Note: the PDK is modified. The flow below ran on ASAP7 with modified .lib files, in which the cells' delays, pin capacitances and power were randomly rescaled. The results are therefore not those of the original ASAP7. The other PDK files (.lef, .gds, wire RC) are unchanged.

**config.mk**
```make
export PLATFORM = asap7
export DESIGN_NAME = retire_trace_fifo
export DESIGN_NICKNAME = d
export VERILOG_FILES = /design/src/rtl/retire_trace_fifo.sv
export SDC_FILE = /design/constraint.sdc
export NUM_CORES = 2
export LEC_CHECK = 0
export ABC_AREA = 1
export BC_NLDM_LIB_FILES = /design/modified/asap7sc7p5t_AO_RVT_FF_nldm_211120.lib /design/modified/asap7sc7p5t_INVBUF_RVT_FF_nldm_220122.lib /design/modified/asap7sc7p5t_OA_RVT_FF_nldm_211120.lib /design/modified/asap7sc7p5t_SIMPLE_RVT_FF_nldm_211120.lib /design/modified/asap7sc7p5t_SEQ_RVT_FF_nldm_220123.lib
export BUFFER_PORTS_ARGS = -buffer_cell BUFx2_ASAP7_75t_R
export CORE_AREA = 1 1 78.7 78.9
export CORNER = BC
export DETAILED_ROUTE_END_ITERATION = 8
export DIE_AREA = 0 0 79.7 79.9
export PLACE_DENSITY = 0.57
export SYNTH_ARGS = -nofsm -noshare
export SYNTH_HDL_FRONTEND = slang
export SYNTH_SLANG_ARGS = --single-unit
export TNS_END_PERCENT = 50
```
**constraint.sdc**
```tcl
# times in ps, capacitances in fF
create_clock -name clk -period 640 [get_ports clk]
set_clock_uncertainty 20 [all_clocks]
set_input_delay 0 -clock clk [delete_from_list [all_inputs] [get_ports clk]]
set_output_delay 0 -clock clk [all_outputs]
set_load 0.5 [all_outputs]
```
**src/rtl/retire_trace_fifo.sv**
```systemverilog
// retire_trace_fifo: windowed capture of retired-instruction records into a drop-on-full FIFO
// drained over valid/ready; the core is never stalled.
module retire_trace_fifo #(
    parameter int DEPTH   = 16,
    parameter int SEQ_W   = 16,
    parameter int TRACE_W = 189 + SEQ_W
) (
    input  logic                       clk,
    input  logic                       reset,
    input  logic                       cfg_en,
    input  logic                       cfg_trig_en,
    input  logic [31:0]                cfg_trig_pc,
    input  logic [15:0]                cfg_limit,
    input  logic                       ret_valid,
    input  logic [31:0]                ret_pc,
    input  logic [6:0]                 ret_op,
    input  logic [2:0]                 ret_funct3,
    input  logic                       ret_sub,
    input  logic [4:0]                 ret_rs1,
    input  logic [4:0]                 ret_rs2,
    input  logic [4:0]                 ret_rd,
    input  logic [31:0]                ret_result,
    input  logic                       ret_dmem_we,
    input  logic [31:0]                ret_dmem_addr,
    input  logic [31:0]                ret_dmem_wd,
    input  logic [31:0]                ret_dmem_rd,
    input  logic                       ret_regwrite,
    input  logic                       ret_memtoreg,
    output logic                       trace_valid,
    input  logic                       trace_ready,
    output logic [TRACE_W-1:0]         trace_data,
    output logic [$clog2(DEPTH):0]     fifo_count,
    output logic [1:0]                 state,
    output logic                       overflow,
    output logic [15:0]                drop_cnt
);
    localparam int AW = $clog2(DEPTH);
    typedef enum logic [1:0] {IDLE, ARMED, CAPTURE, DONE} state_t;
    state_t st;
    logic trig_en_l;
    logic [31:0] trig_pc_l;
    logic [15:0] limit_l, cap_cnt, cap_next;
    logic [SEQ_W-1:0] seq;
    logic [TRACE_W-1:0] mem [DEPTH];
    logic [TRACE_W-1:0] rec;
    logic [AW-1:0] wr_ptr, rd_ptr;
    logic hit, push_req, push, pop, full;
    assign state = st;
    assign rec = {seq, ret_pc, ret_op, ret_funct3, ret_sub, ret_rs1, ret_rs2, ret_rd, ret_result,
                  ret_dmem_we, ret_dmem_addr, ret_dmem_wd, ret_dmem_rd, ret_regwrite, ret_memtoreg};
    assign trace_valid = fifo_count != '0;
    assign trace_data = trace_valid ? mem[rd_ptr] : '0;
    always_comb begin
        hit = ret_valid && (!trig_en_l || ret_pc == trig_pc_l);
        push_req = cfg_en && ((st == ARMED && hit) || (st == CAPTURE && ret_valid));
        pop = trace_valid && trace_ready;
        full = fifo_count == (AW+1)'(DEPTH);
        push = push_req && (!full || pop);
        cap_next = cap_cnt + 16'd1;
    end
    always_ff @(posedge clk)
        if (push) mem[wr_ptr] <= rec;
    always_ff @(posedge clk) begin
        if (reset) begin
            st <= IDLE;
            wr_ptr <= '0;
            rd_ptr <= '0;
            fifo_count <= '0;
            overflow <= 1'b0;
            drop_cnt <= '0;
            seq <= '0;
            cap_cnt <= '0;
            trig_en_l <= 1'b0;
            trig_pc_l <= '0;
            limit_l <= '0;
        end else begin
            if (push) wr_ptr <= wr_ptr + 1'b1;
            if (pop) rd_ptr <= rd_ptr + 1'b1;
            fifo_count <= fifo_count + {{AW{1'b0}}, push} - {{AW{1'b0}}, pop};
            if (push_req && !push) begin
                overflow <= 1'b1;
                drop_cnt <= drop_cnt + {15'd0, drop_cnt != 16'hFFFF};
            end
            if (st != IDLE && ret_valid) seq <= seq + 1'b1;
            if (!cfg_en) st <= IDLE;
            else if (st == IDLE) begin
                st <= ARMED;
                trig_en_l <= cfg_trig_en;
                trig_pc_l <= cfg_trig_pc;
                limit_l <= cfg_limit;
                seq <= '0;
                cap_cnt <= '0;
                overflow <= 1'b0;
                drop_cnt <= '0;
            end else if (st == ARMED && hit) begin
                cap_cnt <= 16'd1;
                st <= limit_l == 16'd1 ? DONE : CAPTURE;
            end else if (st == CAPTURE && ret_valid) begin
                cap_cnt <= cap_next;
                if (limit_l != '0 && cap_next == limit_l) st <= DONE;
            end
        end
    end
endmodule
```
**asap7_excerpts/config.mk**
```make
# Excerpt of asap7/config.mk
# The design's config.mk overrides what is set with ?=.
export DONT_USE_CELLS          = *x1p*_ASAP7* *xp*_ASAP7*
export DONT_USE_CELLS          += SDF* ICG*
export MIN_ROUTING_LAYER       ?= M2
export MIN_CLK_ROUTING_LAYER   ?= M4
export MAX_ROUTING_LAYER       ?= M7
```
**asap7_excerpts/tech.lef**
```lef
# Excerpt of asap7/lef/asap7_tech_1x_201209.lef
LAYER M1
  TYPE ROUTING ;
  DIRECTION VERTICAL ;
  PITCH 0.036 ;
  WIDTH 0.018 ;
END M1
LAYER M2
  TYPE ROUTING ;
  DIRECTION HORIZONTAL ;
  WIDTH 0.018 ;
  PITCH 0.045 0.036 ;
END M2
LAYER M3
  TYPE ROUTING ;
  DIRECTION VERTICAL ;
  PITCH 0.036 ;
  WIDTH 0.018 ;
END M3
LAYER M4
  TYPE ROUTING ;
  DIRECTION HORIZONTAL ;
  PITCH 0.048 ;
  WIDTH 0.024 ;
END M4
LAYER M5
  TYPE ROUTING ;
  DIRECTION VERTICAL ;
  PITCH 0.048 ;
  WIDTH 0.024 ;
END M5
LAYER M6
  TYPE ROUTING ;
  DIRECTION HORIZONTAL ;
  PITCH 0.064 ;
  WIDTH 0.032 ;
END M6
LAYER M7
  TYPE ROUTING ;
  DIRECTION VERTICAL ;
  PITCH 0.064 ;
  WIDTH 0.032 ;
  TYPE ROUTING ;
  DIRECTION VERTICAL ;
END M7
# Excerpt of asap7/lef/asap7sc7p5t_28_R_1x_220121a.lef
SITE asap7sc7p5t
  CLASS CORE ;
  SIZE 0.054 BY 0.270 ;
END asap7sc7p5t
```
**asap7_excerpts/setRC.tcl**
```tcl
# Excerpt of asap7/setRC.tcl
# Resistance in kohm and capacitance in fF, per um of wire. Final timing uses extracted values instead.
set_layer_rc -layer M2 -resistance 4.62311E-02 -capacitance 1.84542E-01
set_layer_rc -layer M3 -resistance 3.63251E-02 -capacitance 1.53955E-01
set_layer_rc -layer M4 -resistance 2.03083E-02 -capacitance 1.89434E-01
set_layer_rc -layer M5 -resistance 1.93005E-02 -capacitance 1.71593E-01
set_layer_rc -layer M6 -resistance 1.18619E-02 -capacitance 1.76146E-01
set_layer_rc -layer M7 -resistance 1.25311E-02 -capacitance 1.47030E-01
set_wire_rc -signal -resistance 3.23151E-02 -capacitance 1.73323E-01
set_wire_rc -clock -resistance 5.13971E-02 -capacitance 1.44549E-01
```
**asap7_excerpts/modified/cells.lib**
```liberty
/* Modified .lib (not the original ASAP7 values) */
/* An excerpt, not the whole library; the values are the modified ones that the flow read. Cells:
   for some kinds of gate, the type with the most total area after synthesis. Some cells of the
   worst setup path after synthesis are included. Some of that path's arcs have their delay table,
   with only the index points near the path's slews and loads. Of an arc's conditions, only those
   that set its delay on the path are kept. The other tables are samples, cut to their first index
   points. Units and nominal conditions, the same in each file, are given once. Everything else is
   left out. */
/* /design/modified/asap7sc7p5t_AO_RVT_FF_nldm_211120.lib (modified) */
library (asap7sc7p5t_AO_RVT_FF_nldm_211120) {
  delay_model : table_lookup;
  capacitive_load_unit (1,ff);
  leakage_power_unit : "1pW";
  time_unit : "1ps";
  voltage_unit : "1V";
  nom_voltage : 0.77;
  lu_table_template (delay_template_7x7_x1) {
    variable_1 : input_net_transition;
    variable_2 : total_output_net_capacitance;
  }
  power_lut_template (power_template_7x7_x1) {
    variable_1 : input_transition_time;
    variable_2 : total_output_net_capacitance;
  }
  cell (AO21x1_ASAP7_75t_R) {
    area : 0.08748;
    leakage_power () {
      value : 116.461;
    }
    pin (Y) {
      direction : output;
      function : "(A1 * A2) + (B)";
      timing () {
        related_pin : "A1";
        timing_sense : positive_unate;
        timing_type : combinational;
        cell_rise (delay_template_7x7_x1) {
          index_1 ("5, 10");
          index_2 ("0.72, 1.44");
          values ( \
            "14.1513, 16.7619", \
            "15.159, 17.7738" \
          );
        }
      }
      internal_power () {
        related_pin : "B";
        when : "(!A1 * !A2)";
        rise_power (power_template_7x7_x1) {
          index_1 ("5, 10, 20");
          index_2 ("0.72, 1.44, 2.88");
          values ( \
            "0.137019, 0.143465, 0.149056", \
            "0.13044, 0.135744, 0.14153", \
            "0.126588, 0.131396, 0.137507" \
          );
        }
      }
    }
    pin (A1) {
      direction : input;
      capacitance : 0.73781;
    }
    pin (A2) {
      direction : input;
      capacitance : 0.754666;
    }
    pin (B) {
      direction : input;
      capacitance : 0.755011;
    }
  }
}
/* /design/modified/asap7sc7p5t_INVBUF_RVT_FF_nldm_220122.lib (modified) */
library (asap7sc7p5t_INVBUF_RVT_FF_nldm_211120) {
  lu_table_template (delay_template_7x7_x1) {
    variable_1 : input_net_transition;
    variable_2 : total_output_net_capacitance;
  }
  cell (BUFx2_ASAP7_75t_R) {
    area : 0.0729;
    leakage_power () {
      value : 106.984;
    }
    pin (Y) {
      direction : output;
      function : "A";
      timing () {
        related_pin : "A";
        timing_sense : positive_unate;
        timing_type : combinational;
        cell_rise (delay_template_7x7_x1) {
          index_1 ("5, 10");
          index_2 ("1.44, 2.88, 5.76");
          values ( \
            "15.3996, 18.175, 23.0963", \
            "17.25, 20.0183, 24.9426" \
          );
        }
      }
    }
    pin (A) {
      direction : input;
      capacitance : 0.652057;
    }
  }
  cell (INVx1_ASAP7_75t_R) {
    area : 0.04374;
    leakage_power () {
      value : 37.1825;
    }
    pin (Y) {
      direction : output;
      function : "!A";
      timing () {
        related_pin : "A";
        timing_sense : negative_unate;
        timing_type : combinational;
        cell_fall (delay_template_7x7_x1) {
          index_1 ("5, 10, 20, 40, 80");
          index_2 ("0.72, 1.44, 2.88, 5.76");
          values ( \
            "4.17727, 5.67712, 8.65912, 14.5953", \
            "5.26028, 7.06367, 10.119, 15.9974", \
            "6.62285, 9.04258, 12.7794, 18.9118", \
            "8.32241, 11.5849, 16.6379, 24.2524", \
            "10.3294, 14.7072, 21.3787, 31.7079" \
          );
        }
      }
    }
    pin (A) {
      direction : input;
      capacitance : 0.724739;
    }
  }
  cell (INVx2_ASAP7_75t_R) {
    area : 0.05832;
    pin (Y) {
      direction : output;
      function : "!A";
      timing () {
        related_pin : "A";
        timing_sense : negative_unate;
        timing_type : combinational;
        cell_fall (delay_template_7x7_x1) {
          index_1 ("20, 40");
          index_2 ("1.44, 2.88");
          values ( \
            "6.25478, 8.76263", \
            "7.84955, 11.2387" \
          );
        }
      }
    }
    pin (A) {
      direction : input;
      capacitance : 1.39968;
    }
  }
}
/* /design/modified/asap7sc7p5t_OA_RVT_FF_nldm_211120.lib (modified) */
library (asap7sc7p5t_OA_RVT_FF_nldm_211120) {
  lu_table_template (delay_template_7x7_x1) {
    variable_1 : input_net_transition;
    variable_2 : total_output_net_capacitance;
  }
  cell (OA21x2_ASAP7_75t_R) {
    area : 0.10206;
    leakage_power () {
      value : 203.636;
    }
    pin (Y) {
      direction : output;
      function : "(A1 * B) + (A2 * B)";
    }
    pin (A1) {
      direction : input;
      capacitance : 0.667826;
    }
    pin (A2) {
      direction : input;
      capacitance : 0.700369;
    }
    pin (B) {
      direction : input;
      capacitance : 0.687227;
    }
  }
  cell (OAI21x1_ASAP7_75t_R) {
    area : 0.11664;
    pin (Y) {
      direction : output;
      function : "(!A1 * !A2) + (!B)";
      timing () {
        related_pin : "B";
        timing_sense : negative_unate;
        timing_type : combinational;
        when : "(!A1 * A2)";
        cell_fall (delay_template_7x7_x1) {
          index_1 ("10, 20");
          index_2 ("0.72, 1.44");
          values ( \
            "5.60456, 6.74442", \
            "6.96236, 8.45201" \
          );
        }
      }
    }
    pin (A1) {
      direction : input;
      capacitance : 1.33835;
    }
    pin (A2) {
      direction : input;
      capacitance : 1.16523;
    }
    pin (B) {
      direction : input;
      capacitance : 1.4892;
    }
  }
}
/* /design/modified/asap7sc7p5t_SIMPLE_RVT_FF_nldm_211120.lib (modified) */
library (asap7sc7p5t_SIMPLE_RVT_FF_nldm_250407) {
  lu_table_template (delay_template_7x7) {
    variable_1 : input_net_transition;
    variable_2 : total_output_net_capacitance;
  }
  power_lut_template (power_template_7x7) {
    variable_1 : input_transition_time;
    variable_2 : total_output_net_capacitance;
  }
  cell (AND2x2_ASAP7_75t_R) {
    area : 0.08748;
    cell_leakage_power : 105.098;
    leakage_power () {
      value : 105.098;
    }
    pin (Y) {
      direction : output;
      function : "(A * B)";
      timing () {
        related_pin : "A";
        timing_sense : positive_unate;
        timing_type : combinational;
        cell_rise (delay_template_7x7) {
          index_1 ("10, 20");
          index_2 ("1.44, 2.88, 5.76");
          values ( \
            "17.984, 20.868, 25.8411", \
            "19.9923, 22.8916, 27.8793" \
          );
        }
      }
    }
    pin (A) {
      direction : input;
      capacitance : 0.650356;
    }
    pin (B) {
      direction : input;
      capacitance : 0.663563;
    }
  }
  cell (FAx1_ASAP7_75t_R) {
    area : 0.20412;
    cell_leakage_power : 120.707;
    leakage_power () {
      value : 120.707;
    }
    pin (CON) {
      direction : output;
      function : "(!A * !B) + (!A * !CI) + (!B * !CI)";
      timing () {
        related_pin : "A";
        timing_sense : negative_unate;
        timing_type : combinational;
        cell_rise (delay_template_7x7) {
          index_1 ("5, 10, 20");
          index_2 ("0.72, 1.44");
          values ( \
            "19.3836, 24.5999", \
            "21.2526, 26.4863", \
            "24.6714, 29.9049" \
          );
        }
      }
    }
    pin (SN) {
      direction : output;
      function : "(A * B * !CI) + (A * !B * CI) + (!A * B * CI) + (!A * !B * !CI)";
    }
    pin (A) {
      direction : input;
      capacitance : 1.85938;
    }
    pin (B) {
      direction : input;
      capacitance : 2.0402;
    }
    pin (CI) {
      direction : input;
      capacitance : 1.50267;
    }
  }
  cell (NAND2x1_ASAP7_75t_R) {
    area : 0.08748;
    cell_leakage_power : 97.8506;
    leakage_power () {
      value : 97.8506;
    }
    pin (Y) {
      direction : output;
      function : "(!A) + (!B)";
      timing () {
        related_pin : "A";
        timing_sense : negative_unate;
        timing_type : combinational;
        cell_rise (delay_template_7x7) {
          index_1 ("10, 20, 40, 80");
          index_2 ("1.44, 2.88");
          values ( \
            "10.1533, 13.6409", \
            "13.0749, 16.7", \
            "17.4196, 22.1429", \
            "23.7338, 29.9548" \
          );
        }
      }
      internal_power () {
        related_pin : "B";
        rise_power (power_template_7x7) {
          index_1 ("5, 10, 20");
          index_2 ("0.72, 1.44");
          values ( \
            "0.284891, 0.311478", \
            "0.259838, 0.282905", \
            "0.25098, 0.26478" \
          );
        }
      }
    }
    pin (A) {
      direction : input;
      capacitance : 0.884764;
    }
    pin (B) {
      direction : input;
      capacitance : 0.886051;
    }
  }
  cell (NOR2x1_ASAP7_75t_R) {
    area : 0.08748;
    cell_leakage_power : 65.1395;
    leakage_power () {
      value : 65.1395;
    }
    pin (Y) {
      direction : output;
      function : "(!A * !B)";
      timing () {
        related_pin : "A";
        timing_sense : negative_unate;
        timing_type : combinational;
        cell_rise (delay_template_7x7) {
          index_1 ("5, 10");
          index_2 ("0.72, 1.44");
          values ( \
            "9.06105, 11.5838", \
            "10.6886, 13.2919" \
          );
        }
      }
    }
    pin (A) {
      direction : input;
      capacitance : 1.29643;
    }
    pin (B) {
      direction : input;
      capacitance : 1.31399;
    }
  }
  cell (OR4x1_ASAP7_75t_R) {
    area : 0.10206;
    cell_leakage_power : 101.069;
    leakage_power () {
      value : 101.069;
    }
    pin (Y) {
      direction : output;
      function : "(A) + (B) + (C) + (D)";
      timing () {
        related_pin : "A";
        timing_sense : positive_unate;
        timing_type : combinational;
        cell_rise (delay_template_7x7) {
          index_1 ("5, 10, 20");
          index_2 ("0.72, 1.44, 2.88");
          values ( \
            "7.95459, 9.597, 12.6772", \
            "9.09116, 10.7355, 13.8248", \
            "10.6579, 12.3351, 15.4506" \
          );
        }
      }
    }
    pin (A) {
      direction : input;
      capacitance : 0.630653;
    }
    pin (B) {
      direction : input;
      capacitance : 0.589099;
    }
    pin (C) {
      direction : input;
      capacitance : 0.587841;
    }
    pin (D) {
      direction : input;
      capacitance : 0.605225;
    }
  }
  cell (XOR2x2_ASAP7_75t_R) {
    area : 0.16038;
    cell_leakage_power : 271.278;
    leakage_power () {
      value : 271.278;
    }
    pin (Y) {
      direction : output;
      function : "(A * !B) + (!A * B)";
      timing () {
        related_pin : "A";
        timing_sense : non_unate;
        timing_type : combinational;
        cell_rise (delay_template_7x7) {
          index_1 ("5, 10");
          index_2 ("1.44, 2.88, 5.76");
          values ( \
            "32.1551, 35.7538, 41.8799", \
            "34.1977, 37.8021, 43.927" \
          );
        }
      }
    }
    pin (A) {
      direction : input;
      capacitance : 0.946035;
    }
    pin (B) {
      direction : input;
      capacitance : 1.02765;
    }
  }
}
/* /design/modified/asap7sc7p5t_SEQ_RVT_FF_nldm_220123.lib (modified) */
library (asap7sc7p5t_SEQ_RVT_FF_nldm_220123) {
  lu_table_template (delay_template_7x7) {
    variable_1 : input_net_transition;
    variable_2 : total_output_net_capacitance;
  }
  power_lut_template (passive_power_template_7x1) {
    variable_1 : input_transition_time;
  }
  cell (DFFHQNx1_ASAP7_75t_R) {
    area : 0.2916;
    leakage_power () {
      value : 233.582;
    }
    pin (QN) {
      direction : output;
      function : "IQN";
      timing () {
        related_pin : "CLK";
        timing_sense : non_unate;
        timing_type : rising_edge;
        cell_rise (delay_template_7x7) {
          index_1 ("5, 10, 20");
          index_2 ("1.44, 2.88, 5.76");
          values ( \
            "37.0862, 42.5329, 51.6495", \
            "38.6193, 44.0722, 53.2093", \
            "41.225, 46.6707, 55.7888" \
          );
        }
      }
    }
    pin (CLK) {
      direction : input;
      capacitance : 0.568991;
      internal_power () {
        when : "(!D * !QN)";
        fall_power (passive_power_template_7x1) {
          index_1 ("5, 10, 20");
          values ( \
            "0.562052, 0.557515, 0.553478" \
          );
        }
      }
    }
    pin (D) {
      direction : input;
      capacitance : 0.677272;
    }
    ff (IQN,IQNN) {
      clocked_on : "CLK";
      next_state : "!D";
    }
  }
}
```
The following results are with the modified .lib, not the original.
* Word-level counts from Yosys, hierarchy flattened
Memories as Yosys holds them, arrays and structs flattened. A register that Yosys moved wholly into a read port is not among the register bits. Index checks and enable logic that the tools add are counted.
Operators by class: $add $sub $neg 7, eq/ne operators 7, muxes and demuxes 22, bitwise logic cells 1, reduce and logical (&&, ||, !) cells 29
Operator list (count):
- 2-to-1 mux 205 bit | 1
- 2-to-1 mux 16 bit | 9
- adder 16 x 1 -> 16 bit (second input constant) | 2
- == test 32 bit | 1
- adder 16 x 1 -> 16 bit | 1
- == test 16 x 1 -> 1 bit (second input constant) | 1
- == test 16 bit | 1
- inequality test 16 bit (second input constant) | 1
- nonzero test 16 bit | 1
- logical AND 1 bit | 9
- adder 4 x 1 -> 4 bit (second input constant) | 2
- 2-to-1 mux 4 bit | 2
- AND reduction 2 bit | 4
- 2-to-1 mux 1 bit | 7
- 2-to-1 mux 2 bit | 3
- nonzero test 2 bit | 3
- nonzero test 3 bit | 2
- adder 5 x 1 -> 5 bit | 1
- == test 5 bit (second input constant) | 1
- nonzero test 5 bit | 1
- subtractor 5 x 1 -> 5 bit | 1
- logical NOT 1 bit | 3
- logical OR 1 bit | 3
- OR reduction 3 bit | 1
- other kinds (5) | 5
Word-level totals: register bits after elaboration 113, RAM bits 3280, input bits 243, output and inout bits 230, word-level logic and storage cells 79, memories kept 1
Memories:
- mem | depth 16, width 205, rd ports 1, clocked after memory_dff 1, write ports 1, RTL line 44 | logic [TRACE_W-1:0] mem [DEPTH];

* Depth between registers and ports, before layout
depth in word-level cells 12, depth in mapped cells 25, depth with buffers taken out 25

* Worst setup path after synthesis
Ideal clock, no wire load.
path type reg2reg, start reg seq[0], end reg seq[9], setup time 14.8 ps, arrival time 277.6 ps, data required time 605.2 ps, slack 327.6 ps, cell stages (with the launch flop) 24, buffers on the path 0, period minus slack after synthesis 312.4 ps, path through DFFHQNx1 -> INVx1 -> NAND2x1 -> INVx1 -> NAND2x1 -> INVx1 -> NAND2x1 -> INVx2 -> NAND2x1 -> INVx1 -> NAND2x1 -> INVx1 -> NAND2x1 -> INVx1 -> NAND2x1 -> INVx1 -> NAND2x1 -> INVx1 -> NAND2x1 -> INVx2 -> NAND2x1 -> AND2x2 -> OAI21x1 -> INVx2
Between the ends: longest elaborated chain between the ends 4
RTL lines:
- start: declaration | RTL line 43 | logic [SEQ_W-1:0] seq;
- start signal: assignment | RTL line 84 | if (st != IDLE && ret_valid) seq <= seq + 1'b1;
- adder 16 x 1 -> 16 bit (*) | RTL line 84
- 2-to-1 mux 16 bit (*) | RTL line 84
- 2-to-1 mux 16 bit | RTL line 86 | else if (st == IDLE) begin
- 2-to-1 mux 16 bit (*) | RTL line 85 | if (!cfg_en) st <= IDLE;
Every way passes the cells marked *; elsewhere a longest branch is shown, timed or not. A chain may end at the register's enable or synchronous reset.

* Cells and area after synthesis, for the excerpt's cell types
Cells by type:
- DFFHQNx1 | count 3397, area of all instances 990.565 um2
- NAND2x1 | count 3818, area of all instances 333.999 um2
- AO21x1 | count 3737, area of all instances 326.913 um2
- OA21x2 | count 2665, area of all instances 271.990 um2
- OAI21x1 | count 861, area of all instances 100.427 um2
- BUFx2 | count 1036, area of all instances 75.524 um2
- INVx1 | count 1662, area of all instances 72.696 um2
- NOR2x1 | count 296, area of all instances 25.894 um2
- OR4x1 | count 25, area of all instances 2.552 um2
- INVx2 | count 39, area of all instances 2.274 um2
- AND2x2 | count 7, area of all instances 0.612 um2
- XOR2x2 | count 2, area of all instances 0.321 um2
- FAx1 | count 1, area of all instances 0.204 um2
- other types (19) | count 1519, area of all instances 200.883 um2
- total | count 19065, area of all instances 2404.854 um2

* Cell delays on the worst setup path before layout
Ideal clock, no wire load.
Start of the path: path type reg2reg, launch clock arrival 0.0 ps
Arc by arc:
- DFFHQNx1 | pins CLK -> QN, edge in and out rise -> rise, input slew 0.0 ps, fanout 5, load 5.48 fF, cell delay 49.2 ps, arrival at the output 49.2 ps
- INVx1 | pins A -> Y, edge in and out rise -> fall, input slew 40.4 ps, fanout 5, load 3.51 fF, cell delay 18.4 ps, arrival at the output 67.6 ps
- NAND2x1 | pins A -> Y, edge in and out fall -> rise, input slew 23.0 ps, fanout 3, load 2.49 fF, cell delay 16.5 ps, arrival at the output 84.1 ps
- INVx1 | pins A -> Y, edge in and out rise -> fall, input slew 20.3 ps, fanout 1, load 0.89 fF, cell delay 7.2 ps, arrival at the output 91.3 ps
- NAND2x1 | pins B -> Y, edge in and out fall -> rise, input slew 8.5 ps, fanout 3, load 2.23 fF, cell delay 10.3 ps, arrival at the output 101.6 ps
- INVx1 | pins A -> Y, edge in and out rise -> fall, input slew 19.1 ps, fanout 1, load 0.89 fF, cell delay 7.0 ps, arrival at the output 108.6 ps
- NAND2x1 | pins B -> Y, edge in and out fall -> rise, input slew 8.2 ps, fanout 3, load 3.04 fF, cell delay 12.2 ps, arrival at the output 120.9 ps
- INVx2 | pins A -> Y, edge in and out rise -> fall, input slew 22.9 ps, fanout 1, load 0.89 fF, cell delay 5.5 ps, arrival at the output 126.3 ps
- NAND2x1 | pins B -> Y, edge in and out fall -> rise, input slew 6.4 ps, fanout 3, load 2.49 fF, cell delay 10.4 ps, arrival at the output 136.7 ps
- INVx1 | pins A -> Y, edge in and out rise -> fall, input slew 20.3 ps, fanout 1, load 0.89 fF, cell delay 7.2 ps, arrival at the output 143.9 ps
- NAND2x1 | pins B -> Y, edge in and out fall -> rise, input slew 8.5 ps, fanout 4, load 2.72 fF, cell delay 11.5 ps, arrival at the output 155.5 ps
- INVx1 | pins A -> Y, edge in and out rise -> fall, input slew 21.4 ps, fanout 1, load 0.89 fF, cell delay 7.3 ps, arrival at the output 162.8 ps
- NAND2x1 | pins B -> Y, edge in and out fall -> rise, input slew 8.6 ps, fanout 5, load 3.35 fF, cell delay 13.1 ps, arrival at the output 175.9 ps
- INVx1 | pins A -> Y, edge in and out rise -> fall, input slew 23.8 ps, fanout 1, load 0.89 fF, cell delay 7.5 ps, arrival at the output 183.4 ps
- NAND2x1 | pins B -> Y, edge in and out fall -> rise, input slew 9.0 ps, fanout 4, load 3.04 fF, cell delay 12.4 ps, arrival at the output 195.9 ps
- INVx1 | pins A -> Y, edge in and out rise -> fall, input slew 22.4 ps, fanout 1, load 0.89 fF, cell delay 7.4 ps, arrival at the output 203.3 ps
- NAND2x1 | pins B -> Y, edge in and out fall -> rise, input slew 8.8 ps, fanout 3, load 2.23 fF, cell delay 10.4 ps, arrival at the output 213.7 ps
- INVx1 | pins A -> Y, edge in and out rise -> fall, input slew 19.8 ps, fanout 1, load 0.89 fF, cell delay 7.2 ps, arrival at the output 220.8 ps
- NAND2x1 | pins B -> Y, edge in and out fall -> rise, input slew 8.4 ps, fanout 2, load 2.28 fF, cell delay 10.4 ps, arrival at the output 231.3 ps
- INVx2 | pins A -> Y, edge in and out rise -> fall, input slew 20.0 ps, fanout 2, load 2.05 fF, cell delay 7.3 ps, arrival at the output 238.6 ps
- NAND2x1 | pins B -> Y, edge in and out fall -> rise, input slew 8.7 ps, fanout 2, load 1.39 fF, cell delay 8.3 ps, arrival at the output 246.9 ps
- AND2x2 | pins A -> Y, edge in and out rise -> rise, input slew 16.7 ps, fanout 1, load 1.49 fF, cell delay 19.4 ps, arrival at the output 266.3 ps
- OAI21x1 | pins B -> Y, edge in and out rise -> fall, input slew 10.1 ps, fanout 1, load 1.40 fF, cell delay 6.7 ps, arrival at the output 273.0 ps
- INVx2 | pins A -> Y, edge in and out fall -> rise, input slew 10.1 ps, fanout 1, load 0.68 fF, cell delay 4.5 ps, arrival at the output 277.6 ps
End of the path: arrival time 277.6 ps, data required time 605.2 ps, slack 327.6 ps

The following results are with the modified .lib, not the original.
==> results.md <==
- Commonest cells in the netlist: NAND2x1_ASAP7_75t_R, AO21x1_ASAP7_75t_R, DFFHQNx1_ASAP7_75t_R
- DPL Wire Length: 35.6 mm
- TritonCTS clock tree: done
- Crit path launch type: register
- Power density normalized to cell area: approximately 7500 nW/um^2
- Die outline area: 6370 sq um
- Avg Cell Area, Syn: 0.126 sq um
- Class of the worst hold path: register to register
- Area inside the core boundary: 6040 sq um
- Row cnt: approximately 290
- Post-synthesis register bit count: 3397
- Sequential-to-total area share from yosys stat: 41.2%
- Starting Density: 39.8%
- Warnings from Yosys: 1
- I/O Buffers: 472
- Critical Setup Path Class: register to output port
- Maximum achievable frequency: 1580 MHz
- Global Route Usage Sum: 11.1%
- Width of the die: 79.7 um
- Number of cells in the design after placement: approximately 19000
- Top-level port count: approximately 470
- Buffer type at the clock tree root: BUFx16f_ASAP7_75t_R
- Wire length per cell: 2.65 um
- Synthesized Nets: between 15000 and 20000
- Status: complete, but fails checks
- Routed Wire Length: 60.7 mm
- Most used DFF post-synth: DFFHQNx1_ASAP7_75t_R
- Die boundary height: 79.9 um
- H-tree Lvls: 4
- Count of routing violations after the opening detailed-route iteration: around 2900
- First-pass GRT wire length: 90.1 mm
- Final setup violation count: 0
- Number of different library cells in the post-synthesis netlist: 32
- N_diodes: 0
- Fraction of layout instances using a drive strength above 1: between 30% and 40%
- Area of the mapped netlist: 2400 sq um
- Syn Inst Count: 19100
- Layout-stage area growth over the synthesis result: 12.6%
- Share of the core filled with cells in the final layout: 44.9%
- Post-layout net count: about 22000
- PnR Total Power: 0.0202 W
- # Post-CTS Setup Buffers: 0
- Top cells by area in the synthesized netlist: DFFHQNx1_ASAP7_75t_R, NAND2x1_ASAP7_75t_R, AO21x1_ASAP7_75t_R, OA21x2_ASAP7_75t_R, OAI21x1_ASAP7_75t_R
- Clock Sink Count: between 3000 and 4000
- Worst hold-check slack: 12.9 ps
- Number of max-capacitance violations reported: 0
- Hold Vio Cnt, Final: 0
- Cell taking the most area after synthesis: DFFHQNx1_ASAP7_75t_R
- Largest net degree at the start of global routing: 128
- Crit share post-route: 98.9%
- Critical path endpoint category: output port
- Failing checks: max-slew violations
- Vias after detailed routing: 174000
- Skew-Pair Late Insertion Delay: around 140 ps
- Crit path DAT: 613 ps
- Pins Over Slew Limit: 47
- Max FO, Critical Path: 127
- Via density per instance: 7.61
- GRT Residual Overflow: 0
- Detailed Routing Iterations Pass 1: 5
- Count leader, synth: NAND2x1_ASAP7_75t_R
- Post-detailed-route count of antenna-violating nets: 0
- Fillcell total: roughly 30000
- Share of the synthesized area in the top cell type: 41.2%
- Clock transition at the registers of the reported paths: approximately 21 ps
- Final critical-path required period: about 630 ps
- TritonCTS buffer count: 176
- Slew of the pin with the lowest slew margin: 364 ps
- Endpoint required time on the critical path: 620 ps
- RSZ-0062 raised after global routing: no
- Worst slew margin: -13.8%
- Setup_tns: 0 ps
- Peak ir drop on the vdd network: 0.00399 V
- Max Root-Sink Buffers: 4
- Async S/R FF share, synth: 0%
- P_leak: 2810 nW
- Finished Layout Cells: 22900
- DRC errors left: 0
- Placer congestion estimate: 0.555
- Number of global-route vias before repair: between 150k and 200k
[where the power goes]
part           leakage, nW  total, W  internal, W  switching, W
Sequential             705   0.00660      0.00642      0.000180
Combinational         1980   0.00698      0.00336       0.00362
Clock                  121   0.00665      0.00343       0.00323
[final timing paths]
path                 from              end  slack (ps)  depth (start not counted)
max              register  trace_data[117]           7                         10
min                seq[0]     mem[12][189]          13                          1
max reg2reg  trig_pc_l[0]       mem[8][70]          79                         22
min reg2reg        seq[0]     mem[12][189]          13                          1
[logic make-up after synthesis]
family          Yosys count  synth area share [%]
xor+xnor                  3                0.0200
compound gates         7485                  30.3
fa+ha+maj                 1               0.00849
simple gates           4810                  19.1
flops                  3397                  41.2
buf+inv                3369                  9.44
[critical path, stage by stage (launching register included)]
cell and delay, ps:
DFFHQNx3_ASAP7_75t_R 85, INVx4_ASAP7_75t_R 46, BUFx24_ASAP7_75t_R 57, AO21x1_ASAP7_75t_R 53, AO21x1_ASAP7_75t_R 20, INVx1_ASAP7_75t_R 7
AO21x1_ASAP7_75t_R 15, AO22x1_ASAP7_75t_R 23, NAND2x1_ASAP7_75t_R 7, INVx1_ASAP7_75t_R 8, BUFx2_ASAP7_75t_R 15
[state kept, by name (all words and copies together), names as in the netlist, named ones only]
name and cells:
fifo_count 5, mem 3280, cap_cnt 16, drop_cnt 16, limit_l 16, seq 16, rd_ptr 4, trig_en_l 1
trig_pc_l 32, wr_ptr 4, overflow 1, state 2
[per-stage QoR]
step                      setup slack [ps]  cell area (sq um)
after floorplan                        328               2400
final                                 7.18               2710
after global placement                 166               2380
after global routing                 0.653               2710
after detailed placement               166               2380
after CTS                             21.8               2710
[layout by cell type, fill, tap and decap left out, types with 21 or more instances in the layout]
cell                     n
BUFx6f_ASAP7_75t_R     196
INVx1_ASAP7_75t_R     1658
DFFHQNx1_ASAP7_75t_R  3393
NAND3x1_ASAP7_75t_R     32
BUFx3_ASAP7_75t_R      337
BUFx2_ASAP7_75t_R     3683
OR2x2_ASAP7_75t_R       21
BUFx12_ASAP7_75t_R      32
NOR2x1_ASAP7_75t_R     296
INVx2_ASAP7_75t_R       39
BUFx24_ASAP7_75t_R     166
AO32x1_ASAP7_75t_R      40
NAND2x2_ASAP7_75t_R    589
AO21x1_ASAP7_75t_R    3737
BUFx8_ASAP7_75t_R       29
OR4x1_ASAP7_75t_R       23
OAI21x1_ASAP7_75t_R    861
OA21x2_ASAP7_75t_R    2665
BUFx16f_ASAP7_75t_R     26
AO22x1_ASAP7_75t_R     166
NAND2x1_ASAP7_75t_R   3818
[final cells by class]
type / count / area (sq um) / share of cell area (%)
repair buffers: 4189 / 327 / 12.1
multi-input cells: 12300 / 1190 / 43.8
inverters: 1701 / 75.2 / 2.78
flip-flops and latches: 3397 / 991 / 36.6
well taps: 1011 / 29.5 / 1.09
clock buffers: 280 / 93.3 / 3.44
clock inverters: 36 / 5.74 / 0.212
[repair_timing]
action	4_1_cts	5_1_grt
resized for setup	0	1
endpoints found under the setup margin	0	11
hold endpoints to repair	3358	0
hold buffers	3177	0
[layer usage]
layer	routed length, um	track usage [%]	up-vias
M2	26300	28.3	98800
M1	-	-	67200
M4	4160	1.44	718
M6	3	0	4
M7	6	0.00856	-
M5	993	1.28	8
M3	29200	22.7	7543
No activity file was read; power rests on OpenSTA's default activity.
